--- src/rtl/coef_loader.sv ---
// ---------------------------------------------------------------------------
// coef_loader : writer side of the lowpass coefficient RAM.
//
// Parses a framed byte stream and turns each data byte into one RAM write.
//    frame = SYNC_BYTE, START (bit7 ignored), LEN (0 = 128), LEN data bytes
//            [, CSUM when COEF_LOADER_CHECKSUM_EN is defined]
//
// Build option:
//    COEF_LOADER_CHECKSUM_EN  defined -> a trailing CSUM byte is required and
//                             compared with the 8-bit sum of the data bytes.
//                             undefined -> frame ends on the last data byte and
//                             the sum logic is not built.
//
// Ports:
//    clock      master clock
//    reset      asynchronous, active-low reset
//    rx_data    received byte, qualified by rx_valid
//    rx_valid   one-cycle strobe per byte (may be back-to-back)
//    ram_we     RAM write enable, one cycle per coefficient
//    ram_addr   RAM write address (holds when ram_we=0)
//    ram_wdata  RAM write data (holds when ram_we=0)
//    busy       frame in progress
//    coefs_ok   last load succeeded; cleared by a new header
//    load_done  one-cycle pulse on a good frame
//    load_err   one-cycle pulse on checksum mismatch or inter-byte timeout
// All outputs are registered; a byte shows up on ram_we one cycle after it
// is strobed in.
// ---------------------------------------------------------------------------
module coef_loader #(
   parameter int         ADDR_W    = 7,
   parameter int         DATA_W    = 8,
   parameter logic [7:0] SYNC_BYTE = 8'hA5,
   parameter int         TIMEOUT   = 50000
) (
   input  logic              clock,
   input  logic              reset,
   input  logic [7:0]        rx_data,
   input  logic              rx_valid,
   output logic              ram_we,
   output logic [ADDR_W-1:0] ram_addr,
   output logic [DATA_W-1:0] ram_wdata,
   output logic              busy,
   output logic              coefs_ok,
   output logic              load_done,
   output logic              load_err
);

   localparam int CNT_W = ADDR_W + 1;               // must hold 2**ADDR_W
   localparam int GAP_W = $clog2(TIMEOUT + 1);
   localparam logic [GAP_W-1:0] GAP_LIMIT = GAP_W'(TIMEOUT - 1);

   typedef enum logic [2:0] {IDLE, ADDR, LEN, DATA, CSUM} state_t;

   state_t              state_q, state_d;
   logic [ADDR_W-1:0]   ptr_q, ptr_d;
   logic [CNT_W-1:0]    cnt_q, cnt_d;
   logic [GAP_W-1:0]    gap_q, gap_d;
   logic                ram_we_q, ram_we_d;
   logic [ADDR_W-1:0]   ram_addr_q, ram_addr_d;
   logic [DATA_W-1:0]   ram_wdata_q, ram_wdata_d;
   logic                busy_q, busy_d;
   logic                coefs_ok_q, coefs_ok_d;
   logic                load_done_q, load_done_d;
   logic                load_err_q, load_err_d;
`ifdef COEF_LOADER_CHECKSUM_EN
   logic [DATA_W-1:0]   sum_q, sum_d;
`endif

   always_comb begin
      state_d     = state_q;
      ptr_d       = ptr_q;
      cnt_d       = cnt_q;
      gap_d       = gap_q;
      ram_we_d    = 1'b0;
      ram_addr_d  = ram_addr_q;
      ram_wdata_d = ram_wdata_q;
      coefs_ok_d  = coefs_ok_q;
      load_done_d = 1'b0;
      load_err_d  = 1'b0;
`ifdef COEF_LOADER_CHECKSUM_EN
      sum_d       = sum_q;
`endif

      // Inter-byte watchdog; only the no-byte path can time out, so it never
      // competes with the per-state byte handling below.
      if (state_q != IDLE) begin
         if (rx_valid) begin
            gap_d = '0;
         end else if (gap_q == GAP_LIMIT) begin
            gap_d      = '0;
            state_d    = IDLE;
            load_err_d = 1'b1;
         end else begin
            gap_d = gap_q + GAP_W'(1);
         end
      end

      case (state_q)
         IDLE: begin
            // A byte arriving while the done/err pulse is out is dropped.
            if (rx_valid && !(load_done_q || load_err_q) && rx_data == SYNC_BYTE) begin
               state_d    = ADDR;
               coefs_ok_d = 1'b0;
               gap_d      = '0;
            end
         end
         ADDR: if (rx_valid) begin
            ptr_d   = rx_data[ADDR_W-1:0];
            state_d = LEN;
         end
         LEN: if (rx_valid) begin
            cnt_d   = (rx_data == 8'd0) ? CNT_W'(2 ** ADDR_W) : CNT_W'(rx_data);
`ifdef COEF_LOADER_CHECKSUM_EN
            sum_d   = '0;
`endif
            state_d = DATA;
         end
         DATA: if (rx_valid) begin
            ram_we_d    = 1'b1;
            ram_addr_d  = ptr_q;
            ram_wdata_d = rx_data[DATA_W-1:0];
            ptr_d       = ptr_q + ADDR_W'(1);       // wraps modulo RAM depth
            cnt_d       = cnt_q - CNT_W'(1);
`ifdef COEF_LOADER_CHECKSUM_EN
            sum_d       = sum_q + rx_data[DATA_W-1:0];
            if (cnt_q == CNT_W'(1)) state_d = CSUM;
`else
            if (cnt_q == CNT_W'(1)) begin
               state_d     = IDLE;
               load_done_d = 1'b1;
               coefs_ok_d  = 1'b1;
            end
`endif
         end
`ifdef COEF_LOADER_CHECKSUM_EN
         CSUM: if (rx_valid) begin
            state_d = IDLE;
            if (rx_data[DATA_W-1:0] == sum_q) begin
               load_done_d = 1'b1;
               coefs_ok_d  = 1'b1;
            end else begin
               load_err_d  = 1'b1;
            end
         end
`endif
         default: state_d = IDLE;
      endcase

      busy_d = (state_d != IDLE);
   end

   always_ff @(posedge clock or negedge reset) begin
      if (!reset) begin
         state_q     <= IDLE;
         ptr_q       <= '0;
         cnt_q       <= '0;
         gap_q       <= '0;
         ram_we_q    <= 1'b0;
         ram_addr_q  <= '0;
         ram_wdata_q <= '0;
         busy_q      <= 1'b0;
         coefs_ok_q  <= 1'b0;
         load_done_q <= 1'b0;
         load_err_q  <= 1'b0;
`ifdef COEF_LOADER_CHECKSUM_EN
         sum_q       <= '0;
`endif
      end else begin
         state_q     <= state_d;
         ptr_q       <= ptr_d;
         cnt_q       <= cnt_d;
         gap_q       <= gap_d;
         ram_we_q    <= ram_we_d;
         ram_addr_q  <= ram_addr_d;
         ram_wdata_q <= ram_wdata_d;
         busy_q      <= busy_d;
         coefs_ok_q  <= coefs_ok_d;
         load_done_q <= load_done_d;
         load_err_q  <= load_err_d;
`ifdef COEF_LOADER_CHECKSUM_EN
         sum_q       <= sum_d;
`endif
      end
   end

   assign ram_we    = ram_we_q;
   assign ram_addr  = ram_addr_q;
   assign ram_wdata = ram_wdata_q;
   assign busy      = busy_q;
   assign coefs_ok  = coefs_ok_q;
   assign load_done = load_done_q;
   assign load_err  = load_err_q;

endmodule
--- config.mk ---
export PLATFORM = ihp-sg13g2
export DESIGN_NAME = coef_loader
export DESIGN_NICKNAME = d
export VERILOG_FILES = /design/src/rtl/coef_loader.sv
export SDC_FILE = /design/constraint.sdc
export NUM_CORES = 1
export LEC_CHECK = 0
export BUFFER_PORTS_ARGS = -buffer_cell sg13g2_buf_1
export CAP_MARGIN = 20
export CORE_MARGIN = 30
export CORE_UTILIZATION = 45
export DETAILED_ROUTE_END_ITERATION = 12
export PLACE_DENSITY = 0.66
export SKIP_CTS_REPAIR_TIMING = 1
export SLEW_MARGIN = 20
export SYNTH_ARGS = -nofsm -noshare
export SYNTH_HDL_FRONTEND = slang
export SYNTH_SLANG_ARGS = --single-unit
--- constraint.sdc ---
create_clock -name clock -period 2.2 [get_ports clock]
set_clock_uncertainty 0.15 [all_clocks]
set_input_delay 0.44 -clock clock [delete_from_list [all_inputs] [get_ports clock]]
set_output_delay 0.44 -clock clock [all_outputs]
set_load 0.005 [all_outputs]
==> After elaboration in Yosys (flattened, before gate mapping) <==
Index checks and enable logic that the tools add are counted.
{ "totals": {"word_cells": 73, "register_bits": 54} }
{ "op_classes": {"n_reduce_logical": 15, "add_sub_neg": 3, "muxes": 33, "n_eq_ne": 11} }
{ "op_table": {"columns": ["op", "count"], "rows": [
  ["$mux W16", 5],
  ["$mux W3", 8],
  ["$mux W8", 3],
  ["$add A16 B1 Y16 const B", 1],
  ["$eq A16 B16 Y1 const B", 1],
  ["$pmux W8 S2", 1],
  ["$mux W7", 2],
  ["$pmux W7 S2", 1],
  ["$pmux W3 S4", 1],
  ["$mux W1", 11],
  ["$ne A2 B2 Y1 const B", 5],
  ["$eq A8 B1 Y1 const B", 1],
  ["$eq A8 B8 Y1 const B", 1],
  ["$logic_not A8 Y1", 1],
  ["$sub A8 B1 Y8 const B", 1],
  ["$add A7 B1 Y7 const B", 1],
  ["$eq A3 B2 Y1 const B", 2],
  ["$reduce_and A3 Y1", 2],
  ["$reduce_bool A2 Y1", 3],
  ["$reduce_bool A3 Y1", 2],
  ["$reduce_and A4 Y1", 1],
  ["$eq A3 B1 Y1 const B", 1],
  ["$logic_not A3 Y1", 1],
  ["$logic_and A1 B1 Y1", 2],
  ["4 further kinds", 4]
]} }

==> Logic depth before layout (Yosys ltp) <==
Gate-level depths: netlist of the first run.
{ "depth": {"word_depth": 8, "depth_mapped": 6} }

==> Least setup slack after synthesis of the first run <==
No wires, ideal clock.
{ "synth_path": {"path_kind": "input to register", "startpoint": "input port rx_data[4]", "endpoint": "register gap_q[10]", "path_slack_ns": 0.769, "setup_time_ns": 0.123, "stages": 5, "n_path_buf": 0, "arrival_ns": 1.158, "required_time_ns": 1.927, "cell_sequence": "or4_1 -> nor4_2 -> nor2_2 -> nor2_2 -> nor2_1"} }
{ "synth_between": {"elab_chain_len": 4} }
{ "synth_lines": {"columns": ["element", "line", "text"], "rows": [
  ["from (decl)", "37", "input logic [7:0] rx_data,"],
  ["$eq A8 B8 Y1", "101", "if (rx_valid && !(load_done_q || load_err_q) && rx_data == SYNC_BYTE) begin"],
  ["$logic_and A1 B1 Y1", "101", null],
  ["$mux W16", "101", null],
  ["$mux W16", "98", "case (state_q)"],
  ["named net gap_d[10]", "57", "logic [GAP_W-1:0] gap_q, gap_d;"],
  ["to (signal assigned)", "172", "gap_q <= gap_d;"],
  ["to (decl)", "57", null]
]} }
The timed path passes the listed nets, and every way through them passes these cells.
A chain may end at the register's enable or synchronous reset.

==> Final worst setup path of the first run <==
{ "layout_path": {"startpoint": "register gap_q[0]", "endpoint": "register gap_q[13]"} }
{ "layout_between": {"elab_chain_len": 6, "elab_cells_between_ends": 7, "cone_classes": "add/sub: 1; eq/ne: 1; mux: 5"} }
{ "layout_lines": {"columns": ["element", "line", "text"], "rows": [
  ["$add A16 B1 Y16 or $eq A16 B16 Y1 (tied branches)", "94, 89", null],
  ["$mux W16 (*)", "89", "end else if (gap_q == GAP_LIMIT) begin"],
  ["$mux W16 (*)", "87", "if (rx_valid) begin"],
  ["$mux W16 (*)", "86", "if (state_q != IDLE) begin"],
  ["$mux W16", "101", null],
  ["$mux W16 (*)", "98", null],
  ["named net gap_d[13]", "57", null]
]} }
Mark *: on every way through the listed nets, which the timed path passes. The rest lies on a longest branch.

==> results of run 1 <==
critical path, delay by kind of cell (launching register included):
family	cells	cell delay [ps]
XOR/XNOR	1	120
AND/OR/NAND/NOR	4	970
flip-flops	1	230
metal layers:
layer	track usage, %	vias to the layer above	wire length, um	share of wire, %
Metal1	-	1114	-	-
Metal2	10.5	944	4180	51
Metal3	7.28	36	3830	47
Metal4	0	0	170	2.1
Metal5	0	-	0	0
kinds of logic after synthesis:
| family | Yosys count |
|---|---|
| AOI/OAI and AO/OA | 67 |
| xor gates and xnor gates | 8 |
| buffers and inverters | 23 |
| DFF | 53 |
| muxes | 12 |
| and+or+nand+nor | 115 |
area by class of cell:
class,instances,area [um^2]
flip-flops and latches,53,2600
repair buffers,47,341
clock buffers,9,131
multi-input cells,202,1990
clock inverters,3,16.3
inverters,14,76.2
fillers,612,5280
cells in the final DEF, fill, tap and decap left out, types with 6 or more instances in the layout:
cell type and count:
a21oi_1 20, a22oi_1 9, buf_1 47, buf_4 9, dfrbpq_1 53, inv_1 17, mux2_1 11, nand2_1 28
nand2b_1 9, nand3_1 10, nand4_1 7, nor2_1 25, nor3_1 11, o21ai_1 32, xor2_1 6
flip-flops by register name (all words and copies together) (netlist names):
name and count:
ram_addr 7, busy 1, coefs_ok 1, state_q 2
load_done 1, ram_we 1, gap_q 16, load_err 1
ram_wdata 8, ptr_q 7, cnt_q 8
power by group:
group          internal [mW]  total (mW)  switching (mW)
logic                  0.162       0.333           0.172
clock network          0.155       0.359           0.204
registers               1.53        1.62          0.0981
total                   1.84        2.32           0.474
worst max path at each step:
stage / end / depth (start not counted) / slack, ps
floorplan: gap_q[10] / 5 / 770
global placement: gap_q[1] / 6 / 530
detailed placement: gap_q[5] / 6 / 440
CTS: gap_q[13] / 5 / 630
global route: gap_q[15] / 5 / 490
finish: gap_q[13] / 5 / 610
==> flow_summary.json, run 1 <==
{
  "gp_congestion": 0.476,
  "ioPinCount": 31,
  "clk_pin_slew_ps": 50,
  "antenna_found_initial": 0,
  "grt_start_max_net_pins": 9,
  "syn_nets": 289,
  "portBuffers": 30,
  "worst_slew_pin_slew_ps": 412,
  "cp_slowest_stage_delay_ps": 400,
  "placed_area_mm2": 0.00501,
  "timing.slew.headroom_pct": 83.6,
  "period_needed_ps": 1590,
  "irDropWorstVdd_mv": 3.42,
  "max_freq_mhz": 629,
  "p_total_mw": 2.32,
  "overflow": 0,
  "dp.final_hpwl_um": 6360,
  "synth_xor_xnor_area_share_pct": 2.44,
  "area_growth_syn_to_layout_pct": 8.19,
  "yosys.area_share.simple_pct": 21.1,
  "vias": 2094,
  "dp_cells": 316,
  "hold_path_depth": 2,
  "ys_top_cells_by_count": "dfrbpq_1 (53), o21ai_1 (32), nand2_1 (28), nor2_1 (25), a21oi_1 (20)",
  "crit_fanout": 8,
  "synth_top_area_share_pct": 54.5,
  "synth-main-ff-cell": "dfrbpq_1",
  "fin_ws_ps": 611,
  "netlist_area_mm2": 0.00476,
  "cts.sinks": 53,
  "first_iter_violations": 114,
  "num_tap_cells": 0,
  "initial_core_util_pct": 45.7,
  "finalHoldViolations": 0,
  "regToRegSetupSlack_ps": 610,
  "die_area_mm2": 0.0265,
  "cts_max_level": 3,
  "run_status": "finished, final reports clean",
  "cp-start-kind": "flip-flop",
  "wl_per_cell_um": 25.0,
  "cts_max_path_buffers": 2,
  "stdcell_area_mm2": 0.00515,
  "vias_per_cell": 6.38,
  "reg2reg_depth": 5,
  "leakage_nw": 350,
  "r2r-start": "gap_q[0]",
  "r2r-end": "gap_q[13]",
  "root_buffer": "buf_4",
  "final_util_pct": 49.4,
  "synthCells": 278,
  "place_ws_ps": 440,
  "fanout_violations": 0,
  "yosys.area.top_type": "dfrbpq_1",
  "numCtsBuffers": 9,
  "dr.pass1.iters": 4,
  "powerDensity_mw_per_mm2": 449,
  "yosys_warnings": 1,
  "drt-total-wl_um": 8190,
  "ys_seq_area_share_pct": 54.5,
  "min_to": "ram_wdata[7]",
  "fin_crit_sh_pct": 72.2,
  "setup_viol": 0,
  "hold_start": "ram_wdata[7]",
  "die_x_um": 163,
  "required_ps": 2160,
  "drc_errors": 0,
  "criticalPathCategory": "reg2reg",
  "muxShareOfSynthArea_pct": 4.61,
  "min_path_type": "reg2reg",
  "whs_ps": 136,
  "cts_tree": "built",
  "crit_path_start": "gap_q[0]",
  "synthTopCellsByArea": "dfrbpq_1 (54%), o21ai_1 (6.1%), nand2_1 (4.3%)",
  "rsz0062_at_grt": "no",
  "arrival_ps": 1550,
  "path_cells": "nand4_1 > nor3_1 > nand3_1 > xor2_1 > nor2_1",
  "cp_slowest_cell": "nor3_1",
  "finalMaxSlewViolations": 0,
  "ant_nets": 0,
  "endpoint_kind": "flip-flop",
  "grt_use_total_pct": 4.35,
  "coreArea_mm2": 0.0104,
  "fin_setup_tns_ps": 0,
  "drive_gt1_share_pct": 4.27,
  "synth_seq_cells": 53,
  "drv_cap": 0,
  "grt_pass1_vias": 2162,
  "fin_cells": 328,
  "rows": 27,
  "die_y_um": 163,
  "grt_pass1_wl_um": 13100,
  "avgSynthCellArea_um2": 17.1,
  "clk_latency_ps": 230,
  "synth.distinct_cells": 30,
  "num-nets-final": 338,
  "yosysMostFrequentCell": "dfrbpq_1",
  "synth_compound_area_share_pct": 13.7,
  "synth_comb_area_leader": "simple AND/OR/NAND/NOR gates",
  "num_antenna_cells": 0
}
Note: power is estimated with default switching activity, not from simulation.
==> run 2: changes to the inputs <==
--- a/config.mk
+++ b/config.mk
@@ -5,6 +5,7 @@
 export SDC_FILE = /design/constraint.sdc
 export NUM_CORES = 1
 export LEC_CHECK = 0
+export ABC_AREA = 1
 export BUFFER_PORTS_ARGS = -buffer_cell sg13g2_buf_1
 export CAP_MARGIN = 20
 export CORE_MARGIN = 30
==> constraint.sdc (replaced) <==
create_clock -name clock -period 1.7 [get_ports clock]
set_clock_uncertainty 0.15 [all_clocks]
set_input_delay 0.34 -clock clock [delete_from_list [all_inputs] [get_ports clock]]
set_output_delay 0.34 -clock clock [all_outputs]
set_load 0.005 [all_outputs]
==> run 2 against run 1 <==
Compared with the run above:
- routed wire length rose by 4.5%
- largest power group unchanged
- area after synthesis decreased by 0.99%
- critical path depth is 3 higher
- largest cell class unchanged
- final area up 1.2%
- utilization increased by 0.81 points
==> flow_summary.json, run 2 <==
{
  "portBuffers": 30,
  "first_iter_violations": 101,
  "rows": 27,
  "synthCells": 314,
  "metal3_length_um": 4260,
  "num_antenna_cells": 0,
  "timing.slew.headroom_pct": 89.2,
  "grt_pass1_vias": 2292,
  "finalHoldViolations": 0,
  "wl_per_cell_um": 23.1,
  "rsz0062_at_grt": "no",
  "min_path_type": "reg2reg",
  "die_y_um": 162,
  "irDropWorstVdd_mv": 6.65,
  "stdcell_area_mm2": 0.00521,
  "yosys.area.top_type": "dfrbpq_1",
  "clk_latency_ps": 230,
  "ioPinCount": 31,
  "cts_max_path_buffers": 2,
  "vias": 2193,
  "criticalPathCategory": "reg2reg",
  "area_growth_syn_to_layout_pct": 10.5,
  "grt_start_max_net_pins": 9,
  "cts_max_level": 3,
  "synth_top_area_share_pct": 55.0,
  "highest_layer": "Metal4",
  "largest_register_ffs": 16,
  "initial_core_util_pct": 45.4,
  "gp_congestion": 0.536,
  "synth-main-ff-cell": "dfrbpq_1",
  "numCtsBuffers": 9,
  "dp.final_hpwl_um": 6790,
  "drt-total-wl_um": 8550,
  "grt_use_total_pct": 4.53,
  "coreArea_mm2": 0.0104,
  "yosys_warnings": 1,
  "layout_commonest_cell": "inv_1",
  "cts_tree": "built",
  "max_freq_mhz": 694,
  "synth_seq_cells": 53,
  "worst_slew_pin_slew_ps": 271,
  "num-nets-final": 381,
  "placed_area_mm2": 0.00507,
  "netlist_area_mm2": 0.00472,
  "die_x_um": 162,
  "ant_nets": 0,
  "synthTopCellsByArea": "dfrbpq_1 (55%), nor2_1 (7.8%), nand2_1 (7.2%)",
  "antenna_found_initial": 0,
  "vias_per_cell": 5.91,
  "synth.distinct_cells": 26,
  "overflow": 0,
  "setup_viol": 0,
  "metal2_length_um": 4160,
  "cp-start-kind": "flip-flop",
  "num_tap_cells": 0,
  "reg2reg_depth": 8,
  "period_needed_ps": 1440,
  "leakage_nw": 340,
  "cp_slowest_stage_delay_ps": 230,
  "syn_nets": 325,
  "ys_seq_area_share_pct": 55.0,
  "endpoint_kind": "flip-flop",
  "final_cell_mix": "inv_1 (54), dfrbpq_1 (53), nor2_1 (51)",
  "drv_cap": 0,
  "yosysMostFrequentCell": "dfrbpq_1",
  "path_cells": "nand2_2 > nor2_2 > nand4_1 > nor3_2 > nand2_2 > nor3_2 > nand2b_2 > a21oi_1",
  "root_buffer": "buf_4",
  "cts.sinks": 53,
  "dr.pass1.iters": 4,
  "regMostFlops": "gap_q",
  "arrival_ps": 1400,
  "drive_gt1_share_pct": 6.74,
  "powerDensity_mw_per_mm2": 708,
  "fin_setup_tns_ps": 0,
  "dr_wl_metal4_um": 132,
  "finalMaxSlewViolations": 0,
  "die_area_mm2": 0.0264,
  "fanout_violations": 0,
  "clk_pin_slew_ps": 50,
  "drc_errors": 0,
  "ys_top_cells_by_count": "dfrbpq_1 (53), inv_1 (51), nor2_1 (51), nand2_1 (47), o21ai_1 (34)",
  "cp_slowest_cell": "dfrbpq_1",
  "hold_path_depth": 2,
  "run_status": "finished, final reports clean",
  "grt_pass1_wl_um": 13700,
  "required_ps": 1660,
  "avgSynthCellArea_um2": 15.0,
  "fin_crit_sh_pct": 84.8,
  "crit_fanout": 5
}
-- run 2: cell count changes in the layout (fill, tap and decap cells not counted), moves of 8 or more --
cell,before,now
inv_1,17,54
nor2_1,25,51
nand2_1,28,47
a21oi_1,20,9
mux2_1,11,1
nand2b_1,9,1
-- run 2: per-layer routing --
| metal | GRT usage (%) | up-vias |
|---|---|---|
| Metal5 | 0 | - |
| Metal4 | 0 | 0 |
| Metal3 | 7.79 | 23 |
| Metal2 | 10.6 | 992 |
| Metal1 | - | 1178 |
-- run 2: power breakdown --
part	total, mW	internal [mW]	switching [mW]
clock network	0.460	0.201	0.260
registers	2.37	2.22	0.147
logic	0.867	0.314	0.553
-- run 2: final timing paths --
kind | endpoint | slack (ps) | startpoint
hold / removal | ram_wdata[5] | 140 | ram_wdata[5]
min in group asynchronous | gap_q[15] | 320 | reset
hold reg to reg | ram_wdata[5] | 140 | ram_wdata[5]
max in group asynchronous | cnt_q[0] | 780 | reset
setup reg to reg | gap_q[13] | 260 | gap_q[0]
setup / recovery | gap_q[13] | 260 | gap_q[0]
-- run 2: cell families after synthesis --
kind of cell / synth area share [%]
simple gates: 24.7
compound gates: 12.3
buf+inv: 7.00
flops: 55.0
xor+xnor: 0.615
mux: 0.385
-- run 2: critical path: cells and delay by family, from the launching register on --
kind	cells	cell delay (ps)
AO/OA/AOI/OAI	1	70
flip-flops	1	230
AND/OR/NAND/NOR	7	860
-- run 2: final cells by class --
class	instances	area [um^2]
Clock buffer	9	131
Clock inverter	3	16.3
Fill cell	623	5170
Inverter	51	278
Multi-Input combinational cell	203	1790
Sequential cell	53	2600
Timing Repair Buffer	52	403
-- run 2: metrics by stage --
step | cells | hold slack (ps) | total power, mW | utilization (%) | worst slack, ps
3_5_place_dp | 359 | 131 | 3.26 | 48.8 | 153
6_report | 371 | 140 | 3.69 | 50.2 | 258
3_3_place_gp | 359 | 126 | 3.24 | 48.8 | 190
2_1_floorplan | 314 | 123 | 2.93 | - | 360
4_1_cts | 371 | 145 | 3.73 | 50.2 | 262
5_1_grt | 371 | 154 | 3.91 | 50.2 | 79.6
==> run 3: changes to the inputs <==
--- a/config.mk
+++ b/config.mk
@@ -11,7 +11,7 @@
 export CORE_MARGIN = 30
 export CORE_UTILIZATION = 45
 export DETAILED_ROUTE_END_ITERATION = 12
-export PLACE_DENSITY = 0.66
+export PLACE_DENSITY = 0.68
 export SKIP_CTS_REPAIR_TIMING = 1
 export SLEW_MARGIN = 20
 export SYNTH_ARGS = -nofsm -noshare
==> constraint.sdc (replaced) <==
create_clock -name clock -period 1.2 [get_ports clock]
set_clock_uncertainty 0.15 [all_clocks]
set_input_delay 0.24 -clock clock [delete_from_list [all_inputs] [get_ports clock]]
set_output_delay 0.24 -clock clock [all_outputs]
set_load 0.005 [all_outputs]
==> run 3 against run 2 <==
Compared with the run above:
- the run now ends with negative setup slack unresolved
- sequential power rose by 41%
- die area did not move
- setup slack got worse by 360 ps
- non-clock buffer count rose by 67
- fmax rose by 10%
- global-route usage rose by 0.29 points
- final cell count rose by 19%
- utilization rose by 6.6 points
- critical path depth did not move
- sequential cell count did not move
- largest power group unchanged
==> flow_summary.json, run 3 (synthesis gave the netlist of run 2 again) <==
{
  "run_status": "finished with violations",
  "violations": "negative setup slack",
  "first_iter_violations": 81,
  "criticalPathCategory": "reg2reg",
  "rsz0062_at_grt": "yes",
  "num_tap_cells": 0,
  "cp_num_buf_inv": 0,
  "gp_congestion": 0.537,
  "arrival_ps": 1270,
  "area_growth_syn_to_layout_pct": 25.0,
  "root_buffer": "buf_4",
  "cts_max_level": 3,
  "cts_max_path_buffers": 2,
  "powerDensity_mw_per_mm2": 945,
  "final_cell_mix": "buf_1 (104), inv_1 (53), dfrbpq_1 (50)",
  "portBuffers": 30,
  "metal2_length_um": 4800,
  "die_area_mm2": 0.0264,
  "path_cells": "nand2_2 > nor2_2 > nand4_1 > nor3_2 > nand2_2 > nor3_2 > nand2b_2 > a21oi_2",
  "fin_setup_tns_ps": -903,
  "finalMaxSlewViolations": 0,
  "numCtsBuffers": 9,
  "ioPinCount": 31,
  "fin_crit_sh_pct": 109,
  "regMostFlops": "gap_q",
  "required_ps": 1160,
  "place_ws_ps": -144,
  "metal3_length_um": 4200,
  "die_x_um": 162,
  "finalHoldViolations": 0,
  "cts_tree": "built",
  "grt_pass1_wl_um": 14700,
  "vias": 2435,
  "wl_per_cell_um": 20.6,
  "cts.sinks": 53,
  "overflow": 0,
  "initial_core_util_pct": 45.4,
  "dr_wl_metal4_um": 121,
  "clk_latency_ps": 230,
  "vias_per_cell": 5.51,
  "max_freq_mhz": 766,
  "coreArea_mm2": 0.0104,
  "timing.critical_path.max_delay_family": "simple AND/OR/NAND/NOR gates",
  "dp.final_hpwl_um": 7310,
  "drive_gt1_share_pct": 13.6,
  "p_total_mw": 5.57,
  "drv_cap": 0,
  "grt_use_total_pct": 4.81,
  "cp_slowest_cell": "dfrbpq_1",
  "num_antenna_cells": 0,
  "die_y_um": 162,
  "ant_nets": 0,
  "irDropWorstVdd_mv": 8.46,
  "cp_slowest_stage_delay_ps": 200,
  "clk_pin_slew_ps": 50,
  "rows": 27,
  "grt_start_max_net_pins": 9,
  "fanout_violations": 0,
  "period_needed_ps": 1310,
  "grt_pass1_vias": 2476,
  "endpoint_kind": "flip-flop",
  "antenna_found_initial": 0,
  "cp-start-kind": "flip-flop",
  "layout_commonest_cell": "buf_1",
  "setup_viol": 13,
  "min_path_type": "in2async",
  "worst_slew_pin_slew_ps": 235,
  "num-nets-final": 448,
  "drt-total-wl_um": 9120,
  "fin_ws_ps": -105,
  "crit_fanout": 5,
  "dr.pass1.iters": 4,
  "drc_errors": 0,
  "timing.slew.headroom_pct": 90.6,
  "largest_register_ffs": 16,
  "leakage_nw": 305
}
run 3: cell types whose count changed in the layout (fill, tap and decap cells not counted), sizes merged:
cell	previous run	this run
buf	61	132
run 3: power by group:
group | switching, mW | internal (mW)
clock | 0.382 | 0.322
sequential | 0.194 | 3.15
combinational | 0.896 | 0.626
run 3: path summary, 6_finish.rpt:
path / slack (ps) / cells after the start / endpoint / start
worst max-delay path: -110 / 8 / gap_q[13] / gap_q[1]
worst min-delay path: 120 / 2 / ptr_q[1] / reset
worst max register to register: -110 / 8 / gap_q[13] / gap_q[1]
worst min register to register: 140 / 2 / ram_wdata[0] / ram_wdata[0]
max in group asynchronous: 370 / 4 / gap_q[3] / reset
min in group clock: 130 / 4 / ram_wdata[6] / rx_data[6]
run 3: final cells by class:
cell class                      instances  area (um^2)
Fill cell                             590         4490
Sequential cell                        53         2600
Multi-Input combinational cell        203         1880
Timing Repair Buffer                  119          958
Inverter                               51          279
Clock buffer                           13          160
Clock inverter                          3         16.3
run 3: metrics by stage:
stage	cells	util [%]	hold WS, ps	area [um^2]
floorplan	314	-	123	4720
global placement	417	53.5	125	5560
detailed placement	418	53.6	128	5560
CTS	434	55.3	115	5740
global route	442	56.8	110	5900
finish	442	56.8	121	5900
run 3: worst reg2reg max path, stage by stage (launching register included):
cell,delay [ps]
dfrbpq_1,200
nand2_2,70
nor2_2,80
nand4_1,140
nor3_2,140
nand2_2,120
nor3_2,140
nand2b_2,100
a21oi_2,70
run 3: layer usage:
metal	share of wire, %	GRT usage (%)
Metal2	53	11.9
Metal3	46	7.80
Metal4	1.3	0
Metal5	0	0
